$ cat src/rtl/fm_cfg_pkg.sv
// Shared configuration-word layout for the FM transmitter SPI link.
// Field widths, derived word width and SPI master state encoding.
package fm_cfg_pkg;

    localparam int unsigned CFG_N_W    = 18;
    localparam int unsigned CFG_K_W    = 4;
    localparam int unsigned CFG_L_W    = 2;
    localparam int unsigned CFG_D_W    = 5;
    localparam int unsigned CFG_FLAG_W = 3;
    localparam int unsigned CFG_OVR_W  = 4;

    // Master and slave both size their shift registers from this
    localparam int unsigned CFG_DW = CFG_N_W + CFG_K_W + CFG_L_W + CFG_D_W
                                   + CFG_FLAG_W + CFG_OVR_W;

    // Half-period timer width; covers CLK_DIV up to 255
    localparam int unsigned TMR_W = 8;

    typedef enum logic [2:0] {
        ST_IDLE  = 3'd0,
        ST_SETUP = 3'd1,
        ST_HIGH  = 3'd2,
        ST_LOW   = 3'd3,
        ST_HOLD  = 3'd4,
        ST_GAP   = 3'd5
    } spi_state_e;

endpackage

$ cat src/rtl/spi_half_period_timer.sv
// Down-counter timing one SPI half-period of CLK_DIV system clocks.
// Reloaded on every state change; expire flags the transition cycle.
module spi_half_period_timer
    import fm_cfg_pkg::*;
#(
    parameter int unsigned CLK_DIV = 4
) (
    input  logic clk,
    input  logic rst_n,
    input  logic i_load,
    output logic o_expire_c
);

    localparam logic [TMR_W-1:0] RELOAD = TMR_W'(CLK_DIV - 1);

    logic [TMR_W-1:0] r_cnt;

    always_ff @(posedge clk or negedge rst_n) begin
        if (!rst_n) begin
            r_cnt <= '0;
        end else if (i_load) begin
            r_cnt <= RELOAD;
        end else if (r_cnt != '0) begin
            r_cnt <= r_cnt - TMR_W'(1);
        end
    end

    assign o_expire_c = (r_cnt == '0);

endmodule

$ cat src/rtl/spi_config_master.sv
// Mode-0 SPI initiator: shifts one config word into the slave and
// captures the word it displaces. All SPI pins come straight from flops.
module spi_config_master
    import fm_cfg_pkg::*;
#(
    parameter int unsigned DW      = CFG_DW,
    parameter int unsigned CLK_DIV = 4
) (
    input  logic          clk,
    input  logic          rst_n,
    input  logic          start,
    input  logic [DW-1:0] wr_data,
    output logic          busy,
    output logic          done,
    output logic [DW-1:0] rd_data,
    output logic          spi_clk,
    output logic          spi_csn,
    output logic          spi_mosi,
    input  logic          spi_miso
);

    localparam int unsigned CW = $clog2(DW + 1);

    spi_state_e      r_state;
    spi_state_e      w_state_nxt;
    logic [DW-2:0]   r_tx;
    logic [DW-2:0]   w_tx_nxt;
    logic [DW-1:0]   r_rx;
    logic [DW-1:0]   w_rx_nxt;
    logic [CW-1:0]   r_bit_cnt;
    logic [CW-1:0]   w_bit_cnt_nxt;
    logic [CW-1:0]   w_bit_inc;
    logic [DW-1:0]   r_rd;
    logic [DW-1:0]   w_rd_nxt;
    logic            r_busy;
    logic            w_busy_nxt;
    logic            r_done;
    logic            w_done_nxt;
    logic            r_sclk;
    logic            w_sclk_nxt;
    logic            r_csn;
    logic            w_csn_nxt;
    logic            r_mosi;
    logic            w_mosi_nxt;
    logic            w_load;
    logic            w_expire;

    spi_half_period_timer #(
        .CLK_DIV (CLK_DIV)
    ) u_timer (
        .clk        (clk),
        .rst_n      (rst_n),
        .i_load     (w_load),
        .o_expire_c (w_expire)
    );

    assign w_load    = (w_state_nxt != r_state);
    assign w_bit_inc = r_bit_cnt + CW'(1);

    // State and output registers
    always_ff @(posedge clk or negedge rst_n) begin
        if (!rst_n) begin
            r_state   <= ST_IDLE;
            r_tx      <= '0;
            r_rx      <= '0;
            r_bit_cnt <= '0;
            r_rd      <= '0;
            r_busy    <= 1'b0;
            r_done    <= 1'b0;
            r_sclk    <= 1'b0;
            r_csn     <= 1'b1;
            r_mosi    <= 1'b0;
        end else begin
            r_state   <= w_state_nxt;
            r_tx      <= w_tx_nxt;
            r_rx      <= w_rx_nxt;
            r_bit_cnt <= w_bit_cnt_nxt;
            r_rd      <= w_rd_nxt;
            r_busy    <= w_busy_nxt;
            r_done    <= w_done_nxt;
            r_sclk    <= w_sclk_nxt;
            r_csn     <= w_csn_nxt;
            r_mosi    <= w_mosi_nxt;
        end
    end

    // Next-state and next-output logic; transitions only on timer expiry
    always_comb begin
        w_state_nxt   = r_state;
        w_tx_nxt      = r_tx;
        w_rx_nxt      = r_rx;
        w_bit_cnt_nxt = r_bit_cnt;
        w_rd_nxt      = r_rd;
        w_busy_nxt    = r_busy;
        w_done_nxt    = 1'b0;
        w_sclk_nxt    = r_sclk;
        w_csn_nxt     = r_csn;
        w_mosi_nxt    = r_mosi;

        case (r_state)
            ST_IDLE: begin
                // A start coinciding with the done pulse is dropped
                if (start && !r_done) begin
                    w_tx_nxt      = wr_data[DW-2:0];
                    w_mosi_nxt    = wr_data[DW-1];
                    w_bit_cnt_nxt = '0;
                    w_csn_nxt     = 1'b0;
                    w_busy_nxt    = 1'b1;
                    w_state_nxt   = ST_SETUP;
                end
            end
            ST_SETUP, ST_LOW: begin
                if (w_expire) begin
                    w_sclk_nxt  = 1'b1;
                    w_rx_nxt    = {r_rx[DW-2:0], spi_miso};
                    w_state_nxt = ST_HIGH;
                end
            end
            ST_HIGH: begin
                if (w_expire) begin
                    w_sclk_nxt    = 1'b0;
                    w_bit_cnt_nxt = w_bit_inc;
                    if (w_bit_inc < CW'(DW)) begin
                        w_mosi_nxt  = r_tx[DW-2];
                        w_tx_nxt    = {r_tx[DW-3:0], 1'b0};
                        w_state_nxt = ST_LOW;
                    end else begin
                        w_mosi_nxt  = 1'b0;
                        w_state_nxt = ST_HOLD;
                    end
                end
            end
            ST_HOLD: begin
                if (w_expire) begin
                    w_csn_nxt   = 1'b1;
                    w_state_nxt = ST_GAP;
                end
            end
            ST_GAP: begin
                if (w_expire) begin
                    w_busy_nxt  = 1'b0;
                    w_done_nxt  = 1'b1;
                    w_rd_nxt    = r_rx;
                    w_state_nxt = ST_IDLE;
                end
            end
            default: begin
                w_state_nxt = ST_IDLE;
            end
        endcase
    end

    assign busy     = r_busy;
    assign done     = r_done;
    assign rd_data  = r_rd;
    assign spi_clk  = r_sclk;
    assign spi_csn  = r_csn;
    assign spi_mosi = r_mosi;

endmodule

$ cat config.mk
export PLATFORM = asap7
export DESIGN_NAME = spi_config_master
export DESIGN_NICKNAME = d
export VERILOG_FILES = /design/src/rtl/fm_cfg_pkg.sv /design/src/rtl/spi_half_period_timer.sv /design/src/rtl/spi_config_master.sv
export SDC_FILE = /design/constraint.sdc
export NUM_CORES = 1
export LEC_CHECK = 0
export ABC_AREA = 1
export BUFFER_PORTS_ARGS = -buffer_cell BUFx3_ASAP7_75t_R
export CORE_MARGIN = 1.2
export CORE_UTILIZATION = 60
export CORNER = TC
export DETAILED_ROUTE_END_ITERATION = 6
export PLACE_DENSITY = 0.82
export SYNTH_ARGS = -nofsm -noshare
export SYNTH_HDL_FRONTEND = slang
export SYNTH_HIERARCHICAL = 1
export SYNTH_MINIMUM_KEEP_SIZE = 0
export SYNTH_SLANG_ARGS = --single-unit
$ cat constraint.sdc
# times in ps, capacitances in fF
create_clock -name clk -period 470 [get_ports clk]
set_input_delay 94 -clock clk [delete_from_list [all_inputs] [get_ports clk]]
set_output_delay 94 -clock clk [all_outputs]
set_load 1 [all_outputs]
== Word level (Yosys, flattened, before mapping) ==
Cells that the tools add are included.

* Input bits: 40
* Output and inout bits: 41
* Word-level logic and storage cells: 73
* Register bits after elaboration: 129

* Mux-type cells: 29
* Reduce and logical (&&, ||, !) cells: 18
* Add/subtract/negate cells: 2
* $lt $le $gt $ge: 1
* Equality and inequality tests: 12

{| class="wikitable"
|+ Operator list
! cell !! number
|-
| 35-bit two-way mux || 3
|-
| 35-bit case mux with 2 select lines || 1
|-
| 3-bit two-way mux || 6
|-
| 8-bit two-way mux || 2
|-
| 3-bit case mux with 5 select lines || 1
|-
| 6-bit two-way mux || 2
|-
| 6-bit case mux with 2 select lines || 1
|-
| 3-bit AND reduction || 4
|-
| 2-bit nonzero test || 5
|-
| 1-bit two-way mux || 9
|-
| 8-bit zero test || 1
|-
| 2-bit by 1-bit inequality test with 1-bit output (second input constant) || 4
|-
| 1-bit case mux with 2 select lines || 4
|-
| 8-bit nonzero test || 1
|-
| 8-bit by 1-bit subtractor with 8-bit output (second input constant) || 1
|-
| 6-bit by 1-bit adder with 6-bit output (second input constant) || 1
|-
| 3-bit by 2-bit == test with 1-bit output (second input constant) || 2
|-
| 3-bit == test (second input constant) || 2
|-
| 6-bit < comparator (second input constant) || 1
|-
| 2-bit inequality test (second input constant) || 2
|-
| 2-bit AND reduction || 2
|-
| 4-bit AND reduction || 1
|-
| 3-bit by 1-bit == test with 1-bit output (second input constant) || 1
|-
| 3-bit zero test || 1
|-
| 4 further kinds || 4
|}

== Depth between registers and ports, before layout ==
Gate-level depths: netlist of run 1.

* Depth after elaboration: 7
* Mapped depth: 14
* Mapped depth without buffers: 14

== Modules after synthesis ==
Netlist of run 1, hierarchy kept.

{| class="wikitable"
|+ By module, submodules not included
! module !! instances !! area each (um^2) !! cells each !! sequential area each (um^2)
|-
| spi_config_master || 1 || 99.552 || 667 || 45.869
|-
| spi_half_period_timer || 1 || 6.998 || 44 || 3.033
|}

== Worst setup path after synthesis of run 1 ==
Ideal clock, no wire load.

* Path kind: register -> register
* Start: reg u_timer.r_cnt[4]
* End: reg u_timer.r_cnt[1]
* Buffers on the path: 0
* Path slack: 71.6 ps
* Stages on the path, launching flop included: 15
* Period minus slack after synthesis: 398.4 ps
* Setup time: 26.7 ps
* Data required time: 443.3 ps
* Arrival time: 371.7 ps
* Path through: DFFASRHQNx1 NAND2x2 NOR2x2 NAND2x2 NOR2x2 INVx1 OA211x2 NOR2x1 AND2x2 INVx1 OAI21x1 NAND3x1 INVx1 OA21x2 OAI21x1

* Cells in the longest elaborated chain, start to end: 5
* Elaborated cells between the ends (all ways): 10
* Classes of those cells: eq/ne: 1; mux: 6; reduce/logical: 3

{| class="wikitable"
|+ Ends and longest elaborated chain
! what !! RTL line !! RTL
|-
| start: declaration || spi_half_period_timer.sv:16 || <nowiki>logic [TMR_W-1:0] r_cnt;</nowiki>
|-
| start signal: assignment || spi_half_period_timer.sv:24 || <nowiki>r_cnt <= r_cnt - TMR_W'(1);</nowiki>
|-
| 8-bit zero test * || spi_half_period_timer.sv:28 || <nowiki>assign o_expire_c = (r_cnt == '0);</nowiki>
|-
| via w_expire || spi_config_master.sv:46 || <nowiki>logic w_expire;</nowiki>
|-
| 3-bit two-way mux, on equally long branches || - ||
|-
| 3-bit case mux with 5 select lines * || spi_config_master.sv:100 || <nowiki>case (r_state)</nowiki>
|-
| 3-bit inequality test * || spi_config_master.sv:57 || <nowiki>assign w_load = (w_state_nxt != r_state);</nowiki>
|-
| via w_load || spi_config_master.sv:45 || <nowiki>logic w_load;</nowiki>
|-
| 8-bit two-way mux or 2-bit nonzero test (tied branches) || - ||
|}

The timed path passes the listed nets; every way through them passes the cells marked *.
A chain may end at the register's enable or synchronous reset.

== Worst setup path after layout of run 1 ==
Same ends and word-level chain as after synthesis.

==> out/metrics.csv, run 1 <==
metric,value,unit
status,"finished, final reports clean",
"Seq/Total Area, Yosys",0.459,
Area Growth Syn to Fin,17.3,%
cells after synthesis,711,
fin util,0.726,
CP Data Required Time,534,ps
Adder-Cell Fraction of Synth Area,0,
critical path type,reg2reg,
number of synthesized register bits,129,
Layout Skew,10.5,ps
GP Congestion,0.571,
Worst-path clk slew,16,ps
Max Slew Vio Count,0,
sw frac,0.324,
die area,247,sq um
FP Rows,48,
design area,125,sq um
Clock Sinks,129,
DPL Wire Length,1190,um
pin count of the biggest net entering global routing,82,
Clock Path Buffers,2,
Final Hold Viols,0,
share of cells above drive strength 1,0.275,
worst slew pin tran,298,ps
synth unique cells,31,
largest family of logic cells by synthesized area,simple AND/OR/NAND/NOR gates,
maximum clock rate,2360,MHz
P per Cell Area,4380,mW/mm^2
Setup TNS,0,ps
vias in the first global route,6472,
first-pass GRT wire length,2970,um
area of the core,172,sq um
P_sw,0.177,mW
Reg power frac,0.338,
Compound-Gate Fraction of Synth Area,0.155,
placed cell area,119,sq um
DIE HEIGHT,15.7,um
Synth Warn #,33,
WP data arrival,489,ps
CTS resizes,0,
placed cell count,984,
CP max FO,10,
most frequent cells in the layout,"DFFASRHQNx1, TIEHIx1, INVx1",
RSZ-0062 raised after global routing,no,
Setup crit end kind,flip-flop,
postcts setup bufs,0,
Setup Viol. Count Final,0,
Lkg Pwr,102,nW
routed length on M4,155,um
Tot Pwr,0.547,mW
H-Tree Depth,4,
GR Overflow Total,0,
Initial DRC Count,137,
Die X,15.7,um
cts hold-fix bufs,0,
via/cell ratio,6.44,
number of diodes,0,
Startpoint Class,flip-flop,
maximum vdd drop,2.28,mV
DR vias,6548,
final wirelength,1770,um
Routed Antenna Nets,0,
Clock Tree Root,BUFx4,
Simple-Gate Fraction of Synth Area,0.279,
I/O pin total,81,
Layout Nets,947,
Pre-antenna DRT Iters,4,
Synth Cell Area,107,sq um
Max-Cap Viols,0,
synthesized area per cell,0.150,sq um
Slew Limit Headroom,0.0696,
HP Class,in2async,
Combinational Power Share,0.057,
post-route insts no fill,1016,
M3 WL post-DR,937,um
clock power share,0.605,
Avg WL per Cell,1.74,um
part of the cycle the worst path needs,0.903,
CTS tree,built,
Tmin final,425,ps
Port Buffer Count,80,
clock buffer count from CTS,17,
DRC viols,0,
xor/xnor cell area share of the yosys netlist,0.0137,
Pint,0.370,mW
GRT Overall Usage,0.0905,
Worst-Skew Late Latency,88,ps
Initial Util,0.619,
wire length on M2,617,um
power by group through the flow:
stage | logic, mW | registers (mW) | clock network (mW)
after global routing | 0.0331 | 0.185 | 0.344
after detailed placement | 0.0307 | 0.190 | 0
after CTS | 0.0308 | 0.185 | 0.333
final | 0.0312 | 0.185 | 0.331
after global placement | 0.0306 | 0.190 | 0
after floorplan | 0.0159 | 0.190 | 0
synthesized netlist by cell type (all sizes together):
library cell  instances  area share
AND2                 38       0.032
AO22                  3      0.0037
NAND3                39       0.097
DFFASRHQN           129        0.46
OA21                  4      0.0038
OR3                   2      0.0016
AO21                108       0.089
AND5                  1      0.0011
TIEHI                 2     0.00082
AND3                 41       0.035
NOR2                 53       0.047
XOR2                  9       0.014
NOR3                  4      0.0060
OAI21                45       0.049
INV                 133       0.055
BUF                  41       0.037
OA211                 2      0.0022
AOI21                 5      0.0055
NAND2                50       0.060
AO32                  2      0.0022
worst max-delay path, stage by stage, from the launching register on:
cell and delay [ps]:
DFFASRHQNx1 74, NAND2x2 29, NOR2x2 17, NAND2x2 21
NOR2x2 29, INVx1 29, OA211x2 34, NOR2x1 11
AND2x2 27, INVx1 13, OAI21x1 11, NAND3x1 36
INVx1 33, OA21x2 29, OAI21x1 8
state kept, by name, summed over array words and instances (netlist names):
name	flops
r_rx	36
r_tx	35
spi_clk	1
busy	1
r_bit_cnt	6
done	1
u_timer/r_cnt	8
spi_csn	1
spi_mosi	1
rd_data	36
r_state	3
layout make-up:
cell class                      count  area, sq um
Clock buffer                       18         3.54
Clock inverter                     14         2.13
Fill cell                         850         47.2
Inverter                          133         5.90
Multi-Input combinational cell    406         47.7
Sequential cell                   129         48.9
Tap cell                           96         2.80
Tie cell                          129         5.64
Timing Repair Buffer               91         8.33
final timing paths:
check | from | end | slack [ps] | cells past startpoint
max reg2reg | u_timer/r_cnt[4] | u_timer/r_cnt[1] | 45 | 14
min | rst_n | r_tx[8] | 19 | 1
min reg2reg | r_tx[0] | r_tx[0] | 58 | 1
min in group clk | wr_data[35] | spi_mosi | 35 | 3
max | u_timer/r_cnt[4] | u_timer/r_cnt[1] | 45 | 14
max in group asynchronous | rst_n | spi_csn | 284 | 1
logic make-up (layout without fill, tap and decap cells):
| family | count (synthesis) | in the layout |
|---|---|---|
| other | 2 | 129 |
| AOI/OAI and AO/OA | 169 | 169 |
| and+or+nand+nor | 228 | 228 |
| xor gates and xnor gates | 9 | 9 |
| buffers and inverters | 174 | 256 |
| DFF | 129 | 129 |
per-layer routing:
layer	vias to the layer above	track usage	part of all wire
M1	2469	-	-
M2	3636	0.196	0.35
M3	376	0.193	0.53
M4	67	0.0270	0.088
M5	0	0.0253	0.032
M6	0	0	0
M7	-	0	0
per-stage QoR:
step / hold slack [ps] / setup slack [ps]
floorplan: 55.0 / 71.6
global placement: 57.6 / 59.1
detailed placement: 58.4 / 43.0
CTS: 32.7 / 45.1
global route: 28.9 / 26.0
finish: 18.7 / 45.5
Power figures use the tool's default switching activity.
==> inputs of run 2 (changes only) <==
--- a/config.mk
+++ b/config.mk
@@ -8,10 +8,10 @@
 export ABC_AREA = 1
 export BUFFER_PORTS_ARGS = -buffer_cell BUFx3_ASAP7_75t_R
 export CORE_MARGIN = 1.2
-export CORE_UTILIZATION = 60
+export CORE_UTILIZATION = 50
 export CORNER = TC
 export DETAILED_ROUTE_END_ITERATION = 6
-export PLACE_DENSITY = 0.82
+export PLACE_DENSITY = 0.71
 export SYNTH_ARGS = -nofsm -noshare
 export SYNTH_HDL_FRONTEND = slang
 export SYNTH_HIERARCHICAL = 1
==> run 2 against run 1 <==
Net effect:
- count of clock-buffer cells in the layout grew 1
- cell count increased by 1.4%
- clock power rose by 3%
- critical path depth shrank 1
- non-clock buffer count up 4
- sequential share of layout area down 0.39 points
- routed wire length shrank 1.1%
- fmax is 2.0% higher
- setup slack better by 8.2 ps
- clock skew down 5.0 ps
- total power up 1.6%
==> out/metrics.csv, run 2 (synthesis results as in run 1) <==
metric,value,unit
status,"finished, final reports clean",
Clock Path Buffers,2,
Die X,17.0,um
Lkg Pwr,103,nW
maximum clock rate,2400,MHz
Setup TNS,0,ps
maximum vdd drop,2.28,mV
CP Buf/Inv Count,3,
GRT Overall Usage,0.0784,
Setup Viol. Count Final,0,
Worst-Skew Late Latency,85,ps
DR vias,6512,
HP Class,in2async,
Setup crit end kind,flip-flop,
FP Rows,53,
WP data arrival,479,ps
Reg power frac,0.333,
share of cells above drive strength 1,0.278,
Clock Tree Root,BUFx4,
wire length on M2,655,um
CP Data Required Time,532,ps
Place WS,50.7,ps
Critical Path Max Stage Delay,79,ps
H-Tree Depth,4,
worst slew pin tran,215,ps
final wirelength,1750,um
Tmin final,416,ps
Max-Cap Viols,0,
Slew Limit Headroom,0.329,
Initial Util,0.513,
critical path type,reg2reg,
pin count of the biggest net entering global routing,71,
vias in the first global route,6396,
Port Buffer Count,80,
P_sw,0.178,mW
Worst-path clk slew,16,ps
CP max FO,10,
Clock Sinks,129,
I/O pin total,81,
critical path's top delay family,simple AND/OR/NAND/NOR gates,
GR Overflow Total,0,
Startpoint Class,flip-flop,
Final Hold Viols,0,
Layout Skew,5.53,ps
Crit path top cell by count,INVx1,
GP Congestion,0.526,
M3 WL post-DR,872,um
Layout Nets,951,
via/cell ratio,6.32,
cts hold-fix bufs,0,
CTS resizes,0,
area of the core,208,sq um
CTS tree,built,
routed length on M4,156,um
Area Growth Syn to Fin,18.5,%
crit-path cells,"AND3x4, NAND2x2, NOR2x2, INVx1, OA211x2, NOR2x1, AND2x2, INVx1, OAI21x1, NAND3x1, INVx1, OA21x2, OAI21x1",
sw frac,0.319,
Initial DRC Count,222,
die area,289,sq um
first-pass GRT wire length,2950,um
postcts setup bufs,0,
P per Cell Area,4400,mW/mm^2
most frequent cells in the layout,"DFFASRHQNx1, TIEHIx1, INVx1",
Pint,0.378,mW
Max Slew Vio Count,0,
DIE HEIGHT,17.0,um
clock power share,0.611,
DPL Wire Length,1170,um
Pre-antenna DRT Iters,4,
CP max stage cell,DFFASRHQNx1,
Avg WL per Cell,1.70,um
clock buffer count from CTS,17,
DRC viols,0,
worst setup margin,53.7,ps
part of the cycle the worst path needs,0.886,
Combinational Power Share,0.056,
RSZ-0062 raised after global routing,no,
number of diodes,0,
Routed Antenna Nets,0,
run 2: stage by stage:
step           area, sq um  cells   util  power (mW)  hold WS (ps)
2_1_floorplan          112    838      -       0.206          55.0
3_3_place_gp           120    998  0.577       0.221          57.6
3_5_place_dp           120    998  0.577       0.221          57.8
4_1_cts                126   1030  0.607       0.559          31.6
5_1_grt                126   1030  0.607       0.573          29.9
6_report               126   1030  0.607       0.556          30.5
run 2: routing by layer:
metal,vias up,track usage,share of wire
M1,2475,-,-
M2,3647,0.177,0.37
M3,322,0.158,0.50
M4,68,0.0258,0.089
M5,0,0.0237,0.036
M6,0,0,0
M7,-,0,0
run 2: layout make-up:
class	count	area (sq um)
Clock buffer	19	3.75
Clock inverter	13	2.48
Fill cell	1121	81.6
Inverter	133	5.90
Multi-Input combinational cell	406	47.7
Sequential cell	129	48.9
Tap cell	106	3.09
Tie cell	129	5.64
Timing Repair Buffer	95	8.73
run 2: power groups by stage:
stage / logic [mW] / clock network [mW] / registers [mW]
floorplan: 0.0159 / 0 / 0.190
global placement: 0.0308 / 0 / 0.190
detailed placement: 0.0309 / 0 / 0.190
CTS: 0.0310 / 0.343 / 0.185
global route: 0.0333 / 0.355 / 0.185
finish: 0.0311 / 0.340 / 0.185
run 2: worst paths after layout:
check                                  from               end  slack, ps  cells after the start
setup / recovery           u_timer/r_cnt[0]  u_timer/r_cnt[1]         54                     13
hold / removal                        rst_n       rd_data[12]         30                      1
setup reg to reg           u_timer/r_cnt[0]  u_timer/r_cnt[1]         54                     13
hold reg to reg                     spi_clk           spi_clk         56                      1
max in group asynchronous             rst_n          r_rx[17]        312                      2
min in group clk                wr_data[35]          spi_mosi         34                      3
==> inputs of run 3 (changes only) <==
--- a/config.mk
+++ b/config.mk
@@ -5,13 +5,13 @@
 export SDC_FILE = /design/constraint.sdc
 export NUM_CORES = 1
 export LEC_CHECK = 0
-export ABC_AREA = 1
 export BUFFER_PORTS_ARGS = -buffer_cell BUFx3_ASAP7_75t_R
 export CORE_MARGIN = 1.2
 export CORE_UTILIZATION = 50
 export CORNER = TC
 export DETAILED_ROUTE_END_ITERATION = 6
 export PLACE_DENSITY = 0.71
+export RECOVER_POWER = 50
 export SYNTH_ARGS = -nofsm -noshare
 export SYNTH_HDL_FRONTEND = slang
 export SYNTH_HIERARCHICAL = 1
==> run 3 against run 2 <==
Net effect:
- first-iteration DRC count decreased by 30%
- die area down 11%
- core utilization shrank 0.053 points
- cell area decreased by 12%
- cell count is 12% lower
- combinational power increased to 12 times the previous value
- count of clock-buffer cells in the layout is 1 lower
==> out/metrics.csv, run 3 <==
metric,value,unit
number of synthesized register bits,129,
most frequent cells in the layout,"DFFASRHQNx1, TIEHIx1, INVx1",
M3 WL post-DR,808,um
DR vias,6048,
"top cells by count, synth","DFFASRHQNx1, INVx1, AND3x1, OA21x2, NAND2x1",
worst r2r path cells,6,
DIE HEIGHT,16.1,um
critical path type,reg2reg,
routed length on M4,136,um
clock buffer count from CTS,17,
H-Tree Depth,4,
Synth Warn #,33,
die area,258,sq um
Routed Antenna Nets,0,
postcts setup bufs,0,
Worst-path clk slew,16,ps
Tot Pwr,1.22,mW
crit path to,r_tx[20],
Startpoint Class,flip-flop,
DPL Wire Length,1100,um
worst setup margin,32.9,ps
status,"finished, final reports clean",
top cell type's share of synthesized area,0.523,
Clock Path Buffers,2,
synth unique cells,37,
part of the cycle the worst path needs,0.930,
reg2reg end,r_tx[20],
final wirelength,1670,um
Pre-antenna DRT Iters,5,
"Seq/Total Area, Yosys",0.523,
Slew Limit Headroom,0.174,
cells after synthesis,597,
Layout Nets,829,
Max-Cap Viols,0,
GP Congestion,0.560,
DRC viols,0,
first-pass GRT wire length,2750,um
RSZ-0062 raised after global routing,no,
critical path's top delay family,simple AND/OR/NAND/NOR gates,
pin count of the biggest net entering global routing,67,
I/O pin total,81,
Final Hold Viols,0,
WP data arrival,493,ps
Tmin final,437,ps
most common cell in the synthesized netlist,DFFASRHQNx1,
vias in the first global route,5631,
"area leader, netlist",DFFASRHQNx1,
critical path depth,6,
FP Rows,50,
Worst Setup SP,u_timer/r_cnt[0],
Setup crit end kind,flip-flop,
Initial Util,0.509,
largest cells by area after synthesis,"DFFASRHQNx1, AOI221x1, AND3x1, OA21x2, AOI21x1",
Critical Path Max Stage Delay,89,ps
maximum vdd drop,3.99,mV
area of the core,184,sq um
maximum clock rate,2290,MHz
Avg WL per Cell,1.85,um
GRT Overall Usage,0.0795,
CTS resizes,0,
CP max FO,35,
Worst-Skew Late Latency,86,ps
CP max stage cell,AO22x2,
top_reg_cell synth,DFFASRHQNx1,
Setup Viol. Count Final,0,
Setup TNS,0,ps
worst reg2reg startpoint,u_timer/r_cnt[0],
Clock Tree Root,BUFx4,
share of cells above drive strength 1,0.276,
wire length on M2,685,um
ys async rst share,1.00,
GR Overflow Total,0,
Clock Sinks,129,
HP Class,in2reg,
CTS tree,built,
crit-path cells,"AND4x1, AND2x4, INVx1, OR4x1, AO22x2, AOI221x1",
Synth Cell Area,93.5,sq um
r2r setup slk,33,ps
number of fill cells,937,
Place WS,44.7,ps
Die X,16.1,um
Initial DRC Count,156,
P per Cell Area,10900,mW/mm^2
CP Data Required Time,526,ps
worst slew pin tran,264,ps
Port Buffer Count,80,
Area Growth Syn to Fin,19.2,%
synthesized area per cell,0.157,sq um
via/cell ratio,6.71,
number of diodes,0,
Layout Skew,8.84,ps
CP Buf/Inv Count,1,
Max Slew Vio Count,0,
cts hold-fix bufs,0,
Lkg Pwr,81.6,nW
==> run 3: cell types whose count changed in the layout (fill, tap and decap cells not counted), sizes merged, moves of 33 or more <==
cell,previous run,this run
OA21,4,45
AND3,41,74
NOR2,53,6
OAI21,45,7
AO21,108,8
INV,141,103
NAND3,39,2
AOI21,5,38
AOI221,0,34
==> run 3: power breakdown <==
group / switching [mW] / total (mW) / leakage, nW / internal [mW]
registers: 0.0989 / 0.526 / 22.2 / 0.427
logic: 0.214 / 0.360 / 52.2 / 0.146
clock network: 0.156 / 0.333 / 7.20 / 0.177
total: 0.469 / 1.22 / 81.6 / 0.749
==> run 3: layer usage <==
metal,vias to the layer above,part of all wire,track usage
M7,-,0,0
M4,45,0.082,0.0245
M3,312,0.48,0.149
M1,2256,-,-
M2,3435,0.41,0.198
M6,0,0,0
M5,0,0.022,0.0208
==> run 3: logic make-up after synthesis <==
logic type      share of synthesized area
buf+inv                            0.0883
simple gates                        0.179
compound gates                      0.208
flops                               0.523
other cells                      0.000936
==> run 3: how the worst min path moves through the flow <==
stage                  start       end  slack (ps)  depth (start not counted)
floorplan           spi_mosi  spi_mosi          55                          1
global placement    spi_mosi  spi_mosi          59                          1
CTS                 spi_miso   r_rx[0]          29                          2
global route        spi_miso   r_rx[0]          25                          2
finish              spi_miso   r_rx[0]          30                          2
detailed placement  spi_mosi  spi_mosi          61                          1
==> run 3: through the flow <==
stage,hold slack (ps),cells,util,cell area (sq um)
6_report,30.1,902,0.607,111
4_1_cts,28.7,902,0.609,112
2_1_floorplan,55.1,724,-,99.1
3_3_place_gp,58.8,870,0.577,106
3_5_place_dp,60.8,870,0.577,106
5_1_grt,25.1,902,0.607,111
==> run 3: cell type report <==
| class | count | area (sq um) | share of cell area |
|---|---|---|---|
| Inverter | 93 | 4.10 | 0.0368 |
| Multi-Input combinational cell | 329 | 36.3 | 0.325 |
| Sequential cell | 129 | 48.9 | 0.439 |
| Tie cell | 129 | 5.64 | 0.0506 |
| Tap cell | 100 | 2.92 | 0.0262 |
| Timing Repair Buffer | 90 | 7.76 | 0.0696 |
| Clock buffer | 18 | 3.57 | 0.0320 |
| Clock inverter | 14 | 2.33 | 0.0209 |
==> run 3: worst reg2reg max path, stage by stage (launching register included) <==
cell	delay (ps)
DFFASRHQNx1	79
AND4x1	68
AND2x4	37
INVx1	17
OR4x1	66
AO22x2	89
AOI221x1	50
